File: src/rtl/mips_cpu_muldiv_ctrl.sv
// HI/LO sequencer for MULT/MULTU/DIV/DIVU/MTHI/MTLO: a one-bit-per-cycle shift-add
// multiplier and a restoring divider share a single double-width working register.
module mips_cpu_muldiv_ctrl #(
    parameter int WIDTH         = 32,
    parameter bit ZERO_DIV_KEEP = 1'b1
) (
    input  logic             clk,
    input  logic             reset,
    input  logic             start,
    input  logic [2:0]       op,
    input  logic [WIDTH-1:0] a,
    input  logic [WIDTH-1:0] b,
    input  logic             abort,
    output logic             busy,
    output logic             done,
    output logic [WIDTH-1:0] hi,
    output logic [WIDTH-1:0] lo
);

    localparam int CW = $clog2(WIDTH);

    typedef enum logic [1:0] {IDLE, MUL, DIV, FIX} state_t;

    function automatic logic [WIDTH-1:0] neg_word(input logic [WIDTH-1:0] v, input logic n);
        return n ? -v : v;
    endfunction

    function automatic logic [2*WIDTH-1:0] neg_prod(input logic [2*WIDTH-1:0] v, input logic n);
        return n ? -v : v;
    endfunction

    function automatic logic [WIDTH-1:0] magnitude(input logic [WIDTH-1:0] v, input logic is_signed);
        return neg_word(v, is_signed & v[WIDTH-1]);
    endfunction

    state_t               state_q, state_d;
    logic [2*WIDTH-1:0]   acc_q, acc_d;
    logic [WIDTH-1:0]     mcand_q, mcand_d;
    logic [CW-1:0]        count_q, count_d;
    logic                 sign_q, sign_d;
    logic                 rsign_q, rsign_d;
    logic                 dz_q, dz_d;
    logic                 is_div_q, is_div_d;
    logic [WIDTH-1:0]     hi_q, hi_d;
    logic [WIDTH-1:0]     lo_q, lo_d;
    logic                 busy_q, busy_d;
    logic                 done_q, done_d;

    logic [WIDTH:0]       mul_sum;
    logic [WIDTH:0]       div_shift;
    logic [WIDTH:0]       div_trial;
    logic [2*WIDTH-1:0]   prod;
    logic [WIDTH-1:0]     quo;
    logic [WIDTH-1:0]     rem;
    logic                 op_signed;

    always_comb begin
        state_d  = state_q;
        acc_d    = acc_q;
        mcand_d  = mcand_q;
        count_d  = count_q;
        sign_d   = sign_q;
        rsign_d  = rsign_q;
        dz_d     = dz_q;
        is_div_d = is_div_q;
        hi_d     = hi_q;
        lo_d     = lo_q;
        busy_d   = busy_q;
        done_d   = 1'b0;

        op_signed = ~op[0];
        // acc holds {partial product, multiplier} for MUL and {remainder, dividend/quotient} for DIV
        mul_sum   = {1'b0, acc_q[2*WIDTH-1:WIDTH]} + (acc_q[0] ? {1'b0, mcand_q} : '0);
        div_shift = {acc_q[2*WIDTH-1:WIDTH], acc_q[WIDTH-1]};
        div_trial = div_shift - {1'b0, mcand_q};
        prod      = neg_prod(acc_q, sign_q);
        quo       = neg_word(acc_q[WIDTH-1:0], sign_q);
        rem       = neg_word(acc_q[2*WIDTH-1:WIDTH], rsign_q);

        if (state_q != IDLE && abort) begin
            state_d = IDLE;
            busy_d  = 1'b0;
        end else begin
            case (state_q)
                IDLE: begin
                    if (start && !abort) begin
                        case (op)
                            3'b000, 3'b001: begin
                                mcand_d  = magnitude(b, op_signed);
                                acc_d    = {{WIDTH{1'b0}}, magnitude(a, op_signed)};
                                sign_d   = op_signed & (a[WIDTH-1] ^ b[WIDTH-1]);
                                rsign_d  = 1'b0;
                                dz_d     = 1'b0;
                                is_div_d = 1'b0;
                                count_d  = '0;
                                state_d  = MUL;
                                busy_d   = 1'b1;
                            end
                            3'b010, 3'b011: begin
                                is_div_d = 1'b1;
                                count_d  = '0;
                                busy_d   = 1'b1;
                                if (b == '0) begin
                                    // dividend is parked in the low half for the non-keep policy
                                    dz_d    = 1'b1;
                                    acc_d   = {{WIDTH{1'b0}}, a};
                                    sign_d  = 1'b0;
                                    rsign_d = 1'b0;
                                    state_d = FIX;
                                end else begin
                                    dz_d    = 1'b0;
                                    mcand_d = magnitude(b, op_signed);
                                    acc_d   = {{WIDTH{1'b0}}, magnitude(a, op_signed)};
                                    sign_d  = op_signed & (a[WIDTH-1] ^ b[WIDTH-1]);
                                    rsign_d = op_signed & a[WIDTH-1];
                                    state_d = DIV;
                                end
                            end
                            3'b100: begin
                                hi_d   = a;
                                done_d = 1'b1;
                            end
                            3'b101: begin
                                lo_d   = a;
                                done_d = 1'b1;
                            end
                            default: ;
                        endcase
                    end
                end
                MUL: begin
                    acc_d   = {mul_sum, acc_q[WIDTH-1:1]};
                    count_d = count_q + CW'(1);
                    if (count_q == CW'(WIDTH - 1)) state_d = FIX;
                end
                DIV: begin
                    if (div_trial[WIDTH])
                        acc_d = {div_shift[WIDTH-1:0], acc_q[WIDTH-2:0], 1'b0};
                    else
                        acc_d = {div_trial[WIDTH-1:0], acc_q[WIDTH-2:0], 1'b1};
                    count_d = count_q + CW'(1);
                    if (count_q == CW'(WIDTH - 1)) state_d = FIX;
                end
                FIX: begin
                    state_d = IDLE;
                    busy_d  = 1'b0;
                    done_d  = 1'b1;
                    if (dz_q) begin
                        if (!ZERO_DIV_KEEP) begin
                            hi_d = acc_q[WIDTH-1:0];
                            lo_d = '1;
                        end
                    end else if (is_div_q) begin
                        hi_d = rem;
                        lo_d = quo;
                    end else begin
                        hi_d = prod[2*WIDTH-1:WIDTH];
                        lo_d = prod[WIDTH-1:0];
                    end
                end
                default: state_d = IDLE;
            endcase
        end
    end

    always_ff @(posedge clk) begin
        if (!reset) begin
            state_q  <= IDLE;
            acc_q    <= '0;
            mcand_q  <= '0;
            count_q  <= '0;
            sign_q   <= 1'b0;
            rsign_q  <= 1'b0;
            dz_q     <= 1'b0;
            is_div_q <= 1'b0;
            hi_q     <= '0;
            lo_q     <= '0;
            busy_q   <= 1'b0;
            done_q   <= 1'b0;
        end else begin
            state_q  <= state_d;
            acc_q    <= acc_d;
            mcand_q  <= mcand_d;
            count_q  <= count_d;
            sign_q   <= sign_d;
            rsign_q  <= rsign_d;
            dz_q     <= dz_d;
            is_div_q <= is_div_d;
            hi_q     <= hi_d;
            lo_q     <= lo_d;
            busy_q   <= busy_d;
            done_q   <= done_d;
        end
    end

    assign busy = busy_q;
    assign done = done_q;
    assign hi   = hi_q;
    assign lo   = lo_q;

endmodule

File: config.mk
export PLATFORM = ihp-sg13g2
export DESIGN_NAME = mips_cpu_muldiv_ctrl
export DESIGN_NICKNAME = d
export VERILOG_FILES = /design/src/rtl/mips_cpu_muldiv_ctrl.sv
export SDC_FILE = /design/constraint.sdc
export NUM_CORES = 1
export LEC_CHECK = 0
export BUFFER_PORTS_ARGS = -buffer_cell sg13g2_buf_2
export CAP_MARGIN = 20
export CORE_MARGIN = 20
export CORE_UTILIZATION = 35
export DETAILED_ROUTE_END_ITERATION = 10
export SYNTH_ARGS = -nofsm -noshare
export SYNTH_HDL_FRONTEND = slang
export SYNTH_SLANG_ARGS = --single-unit
File: constraint.sdc
create_clock -name clk -period 2.9 [get_ports clk]
set_input_delay 0.29 -clock clk [delete_from_list [all_inputs] [get_ports clk]]
set_output_delay 0.29 -clock clk [all_outputs]
set_load 0.05 [all_outputs]
## Word level (Yosys, flattened, before mapping)

Index checks and enable logic that the tools add are counted.
Widths: inputs -> output; s select.

| cells by class | value |
|---|---|
| multiplexer cells | 44 |
| add/subtract/negate cells | 8 |
| reduce and logical (&&, ||, !) cells | 25 |
| eq/ne operators | 17 |
| bitwise gates (word level) | 7 |

Operator list:

| cell | number |
|---|---|
| $mux 32 | 15 |
| $mux 64 | 3 |
| $pmux 32 s2 | 3 |
| $pmux 64 s3 | 1 |
| $neg 32->32 | 4 |
| $pmux 64 s2 | 1 |
| $neg 64->64 | 1 |
| $add 32x32->33 | 1 |
| $sub 33x32->33 | 1 |
| $logic_not 32->1 | 1 |
| $reduce_and 5->1 | 3 |
| $ne 2x2->1 const B | 6 |
| $pmux 1 s2 | 6 |
| $reduce_and 4->1 | 3 |
| $mux 5 | 2 |
| $pmux 5 s2 | 1 |
| $reduce_or 2->1 | 5 |
| $mux 1 | 8 |
| $reduce_bool 2->1 | 4 |
| $eq 3x2->1 const B | 2 |
| $eq 3x3->1 const B | 2 |
| $pmux 2 s3 | 1 |
| $reduce_and 3->1 | 2 |
| $add 5x1->5 const B | 1 |
| other kinds (17) | 24 |

| word-level totals | value |
|---|---|
| register bits after elaboration | 173 |
| logic and storage cells | 113 |
| input bits | 71 |
| output and inout bits | 66 |

## Logic depth before layout (Yosys ltp)

Gate-level depths: netlist (run 1).

| logic depth | value |
|---|---|
| depth in word-level cells | 7 |
| depth in mapped cells | 22 |
| gate-level depth less buffers | 14 |

## Worst setup path after synthesis (run 1)

OpenSTA, ideal clock, no wires.

| timing | value |
|---|---|
| kind | flip-flop to flip-flop |
| start | reg acc_q[0] |
| end | reg hi_q[31], in the netlist hi[31] |
| path slack | 366 ps |
| clock period less this slack | 2534 ps |
| stages on the path, launching flop included | 21 |
| setup time | 124 ps |
| required time | 2776 ps |
| arrival time | 2410 ps |
| path buffers | 6 |
| path through | dfrbpq_1 buf_8 or4_1 buf_4 nor4_2 nand4_1 buf_2 or3_1 buf_4 nand2b_2 o21ai_1 buf_4 nand4_1 buf_4 nor4_2 nand3_1 o21ai_1 xnor2_1 a21oi_1 a21oi_2 nor2_1 |

| on the way | value |
|---|---|
| cells in the longest elaborated chain, start to end | 5 |

Ends and longest elaborated chain:

| item | line | RTL |
|---|---|---|
| from (decl) | 37 | `logic [2*WIDTH-1:0] acc_q, acc_d;` |
| from (signal assigned) | 169 | `acc_q <= '0;` |
| from (signal assigned) | 182 | `acc_q <= acc_d;` |
| $neg 64->64 | 29 | `return n ? -v : v;` |
| $mux 64 | 29 |  |
| $mux 32 | 153 | `end else if (is_div_q) begin` |
| $mux 32 | 148 | `if (dz_q) begin` |
| $pmux 32 s2 | 84 | `case (state_q)` |
| to (signal assigned) | 189 | `hi_q <= hi_d;` |
| to (decl) | 44 | `logic [WIDTH-1:0] hi_q, hi_d;` |

Every way passes these cells. The select of a mux whose other input is x is not followed.
A chain may end at the register's enable or synchronous reset.

## Final worst setup path (run 1)

| timing | value |
|---|---|
| start | reg acc_q[2] |
| end | reg lo_q[17], in the netlist lo[17] |

| on the way | value |
|---|---|
| cells in the longest elaborated chain, start to end | 5 |
| elaborated cells on any way between the ends | 7 |
| classes of those cells | 2 x add/sub; 5 x mux |

Ends and longest elaborated chain:

| item | line | RTL |
|---|---|---|
| $neg 64->64 or $neg 32->32 (tied branches) | 29, 25 |  |
| $mux 64 or $mux 32 (tied branches) | 29, 25 |  |
| $mux 32 * | 153 |  |
| $mux 32 * | 148 |  |
| $pmux 32 s2 * | 84 |  |
| to (signal assigned) | 190 | `lo_q <= lo_d;` |
| to (decl) | 45 | `logic [WIDTH-1:0] lo_q, lo_d;` |

Mark *: on every way between the ends. The rest lies on a longest branch, timed or not. The select of a mux whose other input is x is not followed.

==> results.txt, run 1 <==
----------------------------------------------------
[Worst setup path]
  Cell seen most often among critical-path stages ... buf_1
  Buffering stage count on the worst path with inverters included ... 16
  Type of destination of the critical path ... register
  Path type of the worst setup path ... register to register
  Maximum fanout along the worst path ... 6
  Internal reg-to-reg setup slack ... 130 ps
  Critical path launch point ... acc_q[2]
  Reg2reg path depth ... 27
  Startpoint of the worst-slack reg-to-reg timing path ... acc_q[2]
  Startpoint type of the worst setup path ... register
  Required time reported for the critical path endpoint ... 3070 ps
  Arrival time of data at the critical path endpoint ... 2940 ps
  End of the worst register-to-register path ... lo[17]
  Critical path's slowest cell ... dfrbpq_1
  Crit path max-delay family ... buffers and inverters
  Maximum cell stage delay along the critical path ... 240 ps

[CTS]
  CTS Root Cell ... buf_16
  Clock Pin Slew Worst Setup and Hold Paths ... 20 ps
  CTS Sinks ... 173
  Insertion delay of the later-clocked pin in the worst-skew pair ... 300 ps
  Max Buffers Root-to-Sink ... 3
  Htree depth ... 5
  TritonCTS clock tree ... done
  Number of CTS-inserted buffers ... 49

[Cells and area]
  Number of inserted filler cells in the final layout ... 5246
  Proportion of layout cells with a drive suffix above 1 ... 0.09027
  Diodes inserted ... 0
  Filler-free cell count of the finished design ... 2714
  Sequential standard cell area ... 0.008475 sq mm
  Area of the multi-input gates ... 0.01762 sq mm
  P&R area growth vs syn ... 15.66%
  Final-stage net count ... 2774

[Die]
  Number of tap cells inserted ... 0
  Floorplan die width ... 328.7 um
  Die Area ... 0.1080 sq mm
  Die Ht ... 328.7 um
  Initial core utilization ... 0.3566
  Cell Rows ... 75
  Placeable core region ... 0.08178 sq mm
  Number of placed I/O pins ... 137

[Timing]
  Slew @ Worst Pin ... 393.0 ps
  Unrepaired setup endpoints after global routing ... true
  Count of endpoints failing setup in the final report ... 0
  Worst hold slack across all endpoints ... 201.4 ps
  Pins over their fanout limit ... 1
  Worst setup margin ... 134.6 ps
  Max Slew Vio Count ... 0
  Share of the clock period used by the worst path after layout ... 0.9536
  Clock skew ... 8.142 ps
  Final critical delay including setup and external delays ... 2765 ps
  Max Fclk ... 361.6 MHz
  Worst max-slew margin expressed relative to the limit ... 0.8432
  Final-layout setup total negative slack ... 0 ps
  Total count of hold-check failures in the final report ... 0

[Placement]
  Port bufs ... 136
  DP Worst Slack ... -90.53 ps
  Placer Congestion ... 0.5411
  Detailed-placement wirelength estimate ... 62.21 mm
  DP Cell Count ... 2632

[GRT]
  Largest net degree at the start of global routing ... 17
  Vias in the first global route ... 16740
  Total track usage ... 0.09167
  First-pass GRT wire length ... 116.9 mm
  Grt total ovfl ... 0
  Antenna violations before repair ... 0

[Logic synthesis]
  Yosys cell types ... 36
  Most used flip-flop cell after synthesis ... dfrbpq_1
  Yosys warnings ... 1
  Total standard cell area after synthesis ... 0.02916 sq mm
  Cell taking the most area after synthesis ... dfrbpq_1
  Post-Synthesis Mean Instance Area ... 12.41 sq um
  Fraction of the yosys area taken by sequential cells ... 0.2906
  Area share of the leading cell type in the synthesized netlist ... 0.2906
  Top cells by area in the synthesized netlist ... dfrbpq_1 29%, xnor2_1 9.1%, a21oi_1 7.7%, nor2_1 7.5%, o21ai_1 6.6%
  Number of cells produced by synthesis ... 2350
  #FFs+latches synth ... 173

[Run]
  Reported max-cap violation count ... 0

[Pwr]
  Pwr/cell area ... 249.5 mW/mm^2
  Leakage power total ... 3149 nW
  VDD IR-drop max ... 12.57 mV
  Total power draw ... 8.416 mW

[Detailed routing]
  DRT Pass-1 Iters ... 5
  Count of nets left with antenna violations after detail routing ... 0
  Post-route DRC violation count ... 0
  Total via count in the routed design ... 17280
  Per-cell routed wire length ... 28.46 um
  Final wirelength ... 77.25 mm
  Via density ... 6.366
  Iteration-0 DRC count of the detailed router ... 1292

[Min path]
  Path category of the worst min-delay check ... input port to register
  Hold path startpoint ... op[1]
  Worst hold path cell count ... 3
  Worst min-delay path endpoint ... is_div_q

[Outcome]
  Violations in the final reports ... max-fanout violations
  Run status ... complete, but fails checks

----------------------------------------------------
==> worst max path at each step <==
stage	to	cells after the start
CTS	acc_q[59]	17
global placement	acc_q[3]	16
finish	lo[17]	27
floorplan	hi[31]	20
global route	lo[17]	27
detailed placement	acc_q[7]	16
==> what timing repair did <==
item	in CTS	in global routing
endpoints found under the hold margin	0	0
hold buffers	0	0
setup buffers	0	20
gates resized for setup	0	17
setup endpoints to repair	0	32
==> layout make-up <==
cell class	count	area share
Sequential cell	173	0.2512
Clock inverter	13	0.002098
Multi-Input combinational cell	1785	0.5222
Clock buffer	49	0.06589
Timing Repair Buffer	435	0.1074
Inverter	86	0.01398
Tie cell	173	0.03722
==> sequential cells by signal (all words and copies together) (netlist names) <==
register and flops:
acc_q 64, hi 32, lo 32, mcand_q 32
count_q 5, state_q 2, busy 1, done 1
dz_q 1, is_div_q 1, rsign_q 1, sign_q 1
==> per-layer routing <==
metal | global-route usage | vias up | routed length (um)
Metal2 | 0.2305 | 7991 | 39210
Metal1 | - | 8556 | -
Metal4 | 0.006631 | 10 | 5417
Metal3 | 0.1395 | 721 | 32550
Metal5 | 0 | - | 71
==> tightest hold or removal path, stage by stage <==
cell	delay [ps]
buf_2	70
nand2_1	40
a21oi_1	50
==> metrics by stage <==
step,instance area [sq um],util
final,33730,0.4125
after global placement,31230,0.3818
after floorplan,30410,-
after global routing,33730,0.4125
after CTS,33520,0.4099
after detailed placement,31230,0.3818
==> synth_stat cells, types with 60 or more instances <==
cell      count
inv_1        85
dfrbpq_1    173
nor3_1      103
o21ai_1     213
a21oi_1     248
a221oi_1     69
xnor2_1     183
nor2_1      301
nand2b_1     60
buf_1       202
nand2_1     218
buf_2        66
==> cell usage in the layout, fill, tap and decap left out, drive strengths merged <==
cell,count
nor2b,46
nor3,103
inv,99
and3,9
mux2,2
nand4,27
tiehi,173
nor4,24
o21ai,213
buf,484
nand3,45
a21oi,249
nor2,302
or3,16
or2,25
and2,30
xnor2,183
and4,3
nand2,219
dfrbpq,173
a21o,36
a221oi,69
nand3b,8
a22oi,54
nand2b,61
xor2,54
or4,7
==> where the power goes <==
part           switching [mW]  internal, mW
registers              0.0860          3.36
clock network            1.02          2.46
logic                   0.885         0.605
total                    1.99          6.42
==> kinds of logic after synthesis <==
logic type | share of synthesized area
multiplexers | 0.001244
AO/OA/AOI/OAI | 0.2140
AND/OR/NAND/NOR | 0.2690
XOR/XNOR | 0.1180
buffers and inverters | 0.1069
other | 0.0002489
flip-flops | 0.2906
(Power assumes the default switching activity.)
==> run 2: changes to the inputs <==
Settings changed: GPL_TIMING_DRIVEN set to 0, RECOVER_POWER set to 100.
==> run 2 against run 1 <==
  * The run ends with max-fanout violations, negative setup slack unresolved
  * Hold slack got worse by 8.2 ps
  * Maximum frequency decreased by 9.5%
  * Clock skew about the same
  * Register-to-register slack got worse by 290 ps
  * Critical path type unchanged
  * Critical endpoint is now acc_q[34]
  * Largest cell class unchanged
  * Largest power group unchanged
==> results.txt, run 2 (synthesis results as in run 1) <==
----------------------------------------------------
[Worst setup path]
  Critical path launch point ... mcand_q[2]
  Maximum cell stage delay along the critical path ... 260 ps (+20 ps)
  Maximum fanout along the worst path ... 8 (+2)
  Cell seen most often among critical-path stages ... buf_2
  Critical path's slowest cell ... a221oi_1
  Arrival time of data at the critical path endpoint ... 3210 ps (+270 ps)
  Startpoint of the worst-slack reg-to-reg timing path ... mcand_q[2]
  Startpoint type of the worst setup path ... register
  Required time reported for the critical path endpoint ... 3050 ps (-20 ps)
  Path type of the worst setup path ... register to register
  Type of destination of the critical path ... register

[CTS]
  Htree depth ... 5 (unchanged)
  Number of CTS-inserted buffers ... 49 (unchanged)
  CTS Root Cell ... buf_16
  Max Buffers Root-to-Sink ... 3 (unchanged)
  Insertion delay of the later-clocked pin in the worst-skew pair ... 300 ps (about the same)
  Clock Pin Slew Worst Setup and Hold Paths ... 20 ps (about the same)
  TritonCTS clock tree ... done
  CTS Sinks ... 173 (unchanged)
  CTS hold repair buffers ... 0 (unchanged)

[GRT]
  Antenna violations before repair ... 0 (unchanged)
  Vias in the first global route ... 18800 (+12%)
  Total track usage ... 0.1207 (+0.02904)
  First-pass GRT wire length ... 146.2 mm (+25%)
  Grt total ovfl ... 0 (unchanged)
  Largest net degree at the start of global routing ... 17 (unchanged)

[Min path]
  Path category of the worst min-delay check ... input port to register
  Hold path startpoint ... b[0]

[Placement]
  Instance area at placement ... 0.03268 sq mm (+4.6%)
  DP Worst Slack ... -1980 ps (-1889 ps)
  Placer Congestion ... 0.5366 (-0.83%)
  DP Cell Count ... 2805 (+6.6%)
  Detailed-placement wirelength estimate ... 80.80 mm (+30%)
  Port bufs ... 117 (-14%)

[Timing]
  Worst setup margin ... -155.9 ps (-290.6 ps)
  Worst max-slew margin expressed relative to the limit ... 0.8098 (-0.03344)
  Count of endpoints failing setup in the final report ... 44 (+44)
  Final-layout setup total negative slack ... -2864 ps (-2864 ps)
  Total count of hold-check failures in the final report ... 0 (unchanged)
  Max Fclk ... 327.2 MHz (-9.5%)
  Unrepaired setup endpoints after global routing ... true
  Max Slew Vio Count ... 0 (unchanged)
  Share of the clock period used by the worst path after layout ... 1.054 (+0.1002)
  Worst hold slack across all endpoints ... 193.1 ps (-8.222 ps)
  Final critical delay including setup and external delays ... 3056 ps (+290.6 ps)
  Slew @ Worst Pin ... 476.9 ps (+83.84 ps)
  Clock skew ... 8.621 ps (+0.4785 ps)
  Pins over their fanout limit ... 1 (unchanged)

[Die]
  Number of placed I/O pins ... 137 (unchanged)
  Initial core utilization ... 0.3566 (unchanged)
  Die Ht ... 328.7 um (unchanged)
  Floorplan die width ... 328.7 um (unchanged)
  Placeable core region ... 0.08178 sq mm (unchanged)
  Die Area ... 0.1080 sq mm (unchanged)
  Number of tap cells inserted ... 0 (unchanged)
  Cell Rows ... 75 (unchanged)

[Detailed routing]
  Iteration-0 DRC count of the detailed router ... 1887 (+46%)
  Post-route DRC violation count ... 0 (unchanged)
  Via density ... 6.571 (+3.2%)
  Count of nets left with antenna violations after detail routing ... 0 (unchanged)
  Total via count in the routed design ... 19630 (+14%)
  Final wirelength ... 101.8 mm (+32%)
  Per-cell routed wire length ... 34.09 um (+20%)
  DRT Pass-1 Iters ... 5 (unchanged)

[Cells and area]
  Most common cell after layout, fill and taps aside ... buf_1
  P&R area growth vs syn ... 26.97%
  Final-stage net count ... 3047 (+9.8%)
  Leading cell types in the layout, fill and taps excluded ... 502 x buf_1, 292 x nor2_1, 231 x a21oi_1
  Proportion of layout cells with a drive suffix above 1 ... 0.1192 (+0.02891)
  Flip-flop count of the largest register after layout ... 64 (unchanged)
  Diodes inserted ... 0 (unchanged)
  Filler-free cell count of the finished design ... 2987 (+10%)
  Largest Register ... acc_q
  Design Area, Final ... 0.03703 sq mm (+9.8%)

[Pwr]
  Pwr/cell area ... 237.5 mW/mm^2 (-4.8%)
  Leakage power total ... 2997 nW (-4.8%)
  VDD IR-drop max ... 34.79 mV (+180%)

[Outcome]
  Violations in the final reports ... max-fanout violations, negative setup slack
  Run status ... complete, but fails checks

[Run]
  Reported max-cap violation count ... 0 (unchanged)

----------------------------------------------------
run 2: changes by cell type in the layout (fill, tap and decap cells not counted), moves of 8 or more:
cell      delta
a21oi_1     -15
a21oi_2     +15
buf_1      +235
buf_16       +8
buf_2       -34
buf_4       +39
buf_8       +25
dfrbpq_1     -8
dfrbpq_2     +8
nor3_1      -29
nor3_2      +29
run 2: stage by stage:
step                power, mW  utilization
detailed placement      4.972       0.3996
finish                  8.795       0.4528
CTS                     8.636       0.4459
floorplan               4.475            -
global placement        4.877       0.3848
global route            9.027       0.4528
run 2: layer usage:
layer	global-route usage	wire length, um	vias up
Metal1	-	-	9109
Metal2	0.2772	44270	8961
Metal3	0.1900	43790	1470
Metal4	0.02487	12810	87
Metal5	0.001744	979	-
run 2: worst paths after layout:
path	endpoint	slack [ps]	cells past startpoint
setup / recovery	acc_q[34]	-160	25
hold reg to reg	lo[14]	300	2
setup reg to reg	acc_q[34]	-160	25
hold / removal	mcand_q[0]	190	3
run 2: power breakdown:
part,internal [mW],total [mW],switching [mW]
registers,3.36,3.39,0.0289
logic,0.771,1.91,1.14
clock network,2.46,3.50,1.03
total,6.59,8.80,2.20
run 2: cell type report:
cell class              instances  area (sq um)
repair buffers                422          3890
clock inverters                13         70.76
plain buffers                 286          2647
fillers                      5086         44750
inverters                      86         475.4
multi-input cells            1785         17980
tie cells                     173          1256
flip-flops and latches        173          8490
clock buffers                  49          2223
run 2: worst max-delay path: cells and delay by family (launching register included):
| kind | cells | cell delay, ps |
|---|---|---|
| buf+inv | 11 | 1100 |
| flops | 1 | 220 |
| compound gates | 6 | 810 |
| simple gates | 7 | 660 |
| xor+xnor | 1 | 120 |
run 2: what timing repair did:
action	CTS	global route
setup endpoints to repair	105	103
setup buffers	110	64
resized for setup	141	113
pin swaps	55	90
==> run 3: changes to the inputs <==
Settings changed: CORE_ASPECT_RATIO set to 0.7.
==> run 3 against run 2 <==
  * The run still ends with max-fanout violations, negative setup slack unresolved
  * Combinational power rose by 13%
  * Via count rose by 1.3%
  * Sequential cell count is the same
  * First-iteration DRC count down 0.26%
  * Global-route usage increased by 0.13 points
  * Hold slack worse by 5.7 ps
==> results.txt, run 3 (synthesis results as in run 1) <==
----------------------------------------------------
[Outcome]
  Run status ... complete, but fails checks
  Violations in the final reports ... max-fanout violations, negative setup slack

[Pwr]
  Total power draw ... 9.011 mW (+2.4%)
  VDD IR-drop max ... 6.635 mV (-81%)
  Pwr/cell area ... 239.8 mW/mm^2 (+0.96%)
  Leakage power total ... 2982 nW (-0.50%)

[Placement]
  Instance area at placement ... 0.03268 sq mm (unchanged)
  Placer Congestion ... 0.5357 (-0.17%)
  Port bufs ... 117 (unchanged)
  Detailed-placement wirelength estimate ... 85.13 mm (+5.4%)
  DP Cell Count ... 2805 (unchanged)

[Timing]
  Worst hold slack across all endpoints ... 187.4 ps (-5.736 ps)
  Final-layout setup total negative slack ... -16060 ps (-13200 ps)
  Slew @ Worst Pin ... 432.1 ps (-44.79 ps)
  Final critical delay including setup and external delays ... 3294 ps (+238.3 ps)
  Max Fclk ... 303.6 MHz (-7.2%)
  Worst setup margin ... -394.2 ps (-238.3 ps)
  Count of endpoints failing setup in the final report ... 102 (+130%)
  Total count of hold-check failures in the final report ... 0 (unchanged)
  Unrepaired setup endpoints after global routing ... true
  Worst max-slew margin expressed relative to the limit ... 0.8277 (+0.01786)
  Clock skew ... 6.347 ps (-2.273 ps)
  Pins over their fanout limit ... 1 (unchanged)
  Share of the clock period used by the worst path after layout ... 1.136 (+0.08217)
  Max Slew Vio Count ... 0 (unchanged)

[CTS]
  Htree depth ... 5 (unchanged)
  TritonCTS clock tree ... done
  Clock Pin Slew Worst Setup and Hold Paths ... 20 ps (about the same)
  Number of CTS-inserted buffers ... 49 (unchanged)
  Max Buffers Root-to-Sink ... 3 (unchanged)
  CTS Sinks ... 173 (unchanged)
  CTS Root Cell ... buf_16
  Insertion delay of the later-clocked pin in the worst-skew pair ... 300 ps (about the same)

[Run]
  Reported max-cap violation count ... 0 (unchanged)

[Worst setup path]
  Arrival time of data at the critical path endpoint ... 3440 ps (+230 ps)
  Buffering stage count on the worst path with inverters included ... 11 (unchanged)
  Required time reported for the critical path endpoint ... 3050 ps (about the same)
  Maximum fanout along the worst path ... 8 (unchanged)
  Crit path max-delay family ... buffers and inverters
  Cell seen most often among critical-path stages ... buf_16
  Type of destination of the critical path ... register
  Path type of the worst setup path ... register to register
  Startpoint type of the worst setup path ... register
  Maximum cell stage delay along the critical path ... 230 ps (-30 ps)
  Critical path's slowest cell ... a221oi_1
  Levels on crit path ... 25 (unchanged)
  Reg2reg path depth ... 25 (unchanged)

[Detailed routing]
  Iteration-0 DRC count of the detailed router ... 1882 (-0.26%)
  Routed wire length on Metal4 ... 8.690 mm (-32%)
  Metal3 layer wire length in the routed design ... 50.41 mm (+15%)
  Total via count in the routed design ... 19890 (+1.3%)
  Count of nets left with antenna violations after detail routing ... 0 (unchanged)
  Post-route DRC violation count ... 0 (unchanged)
  Via density ... 6.607 (+0.55%)
  Final wirelength ... 105.6 mm (+3.7%)
  Metal2 wire length ... 42.86 mm (-3.2%)
  Per-cell routed wire length ... 35.08 um (+2.9%)
  DRT Pass-1 Iters ... 5 (unchanged)

[GRT]
  Antenna violations before repair ... 0 (unchanged)
  Vias in the first global route ... 18890 (+0.48%)
  Grt total ovfl ... 0 (unchanged)
  First-pass GRT wire length ... 149.5 mm (+2.3%)
  Total track usage ... 0.1220 (+0.001275)
  Largest net degree at the start of global routing ... 17 (unchanged)

[Cells and area]
  Design Area, Final ... 0.03757 sq mm (+1.5%)
  Diodes inserted ... 0 (unchanged)
  Leading cell types in the layout, fill and taps excluded ... 522 x buf_1, 283 x nor2_1, 223 x a21oi_1
  Filler-free cell count of the finished design ... 3010 (+0.77%)
  Number of inserted filler cells in the final layout ... 5125 (+0.77%)
  Proportion of layout cells with a drive suffix above 1 ... 0.1243 (+0.005069)
  Flip-flop count of the largest register after layout ... 64 (unchanged)
  Most common cell after layout, fill and taps aside ... buf_1
  P&R area growth vs syn ... 28.84%
  Final-stage net count ... 3070 (+0.75%)
  Largest Register ... acc_q

[Die]
  Number of tap cells inserted ... 0 (unchanged)
  Die Area ... 0.1084 sq mm (+0.34%)
  Cell Rows ... 63 (-16%)
  Initial core utilization ... 0.3554 (-0.001253)
  Number of placed I/O pins ... 137 (unchanged)
  Floorplan die width ... 385.0 um (+17%)
  Die Ht ... 281.5 um (-14%)
  Placeable core region ... 0.08207 sq mm (+0.35%)

[Min path]
  Worst hold path cell count ... 3 (unchanged)
  Path category of the worst min-delay check ... input port to register

----------------------------------------------------
[run 3: cell count changes in the layout (fill, tap and decap cells not counted), sizes merged]
cell	before	now
buf	757	780
[run 3: per-layer routing]
| metal | part of all wire | vias to the layer above | GRT usage |
|---|---|---|---|
| Metal1 | - | 9174 | - |
| Metal2 | 0.41 | 9107 | 0.2490 |
| Metal3 | 0.48 | 1446 | 0.2171 |
| Metal4 | 0.082 | 160 | 0.009837 |
| Metal5 | 0.034 | - | 0.01370 |
[run 3: worst min-delay path, cell delays in order]
cell,delay (ps)
buf_4,70
nand2_1,30
a21oi_1,50
[run 3: final timing paths]
kind / startpoint / slack (ps) / end
hold / removal: b[0] / 190 / mcand_q[0]
setup / recovery: mcand_q[1] / -390 / acc_q[36]
setup reg to reg: mcand_q[1] / -390 / acc_q[36]
hold reg to reg: hi[13] / 300 / hi[13]
[run 3: where the power goes]
part | internal [mW] | switching, mW
registers | 3.36 | 0.0249
logic | 0.912 | 1.24
clock network | 2.46 | 1.01
[run 3: area by class of cell]
cell class	instances	area [sq um]	area share
clock buffers	49	2223	0.05915
tie cells	173	1256	0.03342
plain buffers	291	2763	0.07354
inverters	86	473.6	0.01260
flip-flops and latches	173	8482	0.2257
repair buffers	440	4229	0.1126
multi-input cells	1785	18080	0.4811
clock inverters	13	70.76	0.001883
[run 3: per-stage QoR]
step | util | setup slack (ps)
global placement | 0.3835 | -386.8
CTS | 0.4475 | -246.7
floorplan | - | 365.9
finish | 0.4578 | -394.2
global route | 0.4578 | -522.0
detailed placement | 0.3982 | -2071
[run 3: timing repair]
| action | CTS | global route |
|---|---|---|
| setup buffers | 100 | 78 |
| hold endpoints to repair | 0 | 0 |
| hold buffers | 0 | 0 |
| pin swaps | 54 | 90 |
| setup endpoints to repair | 108 | 100 |
| resized for setup | 167 | 101 |
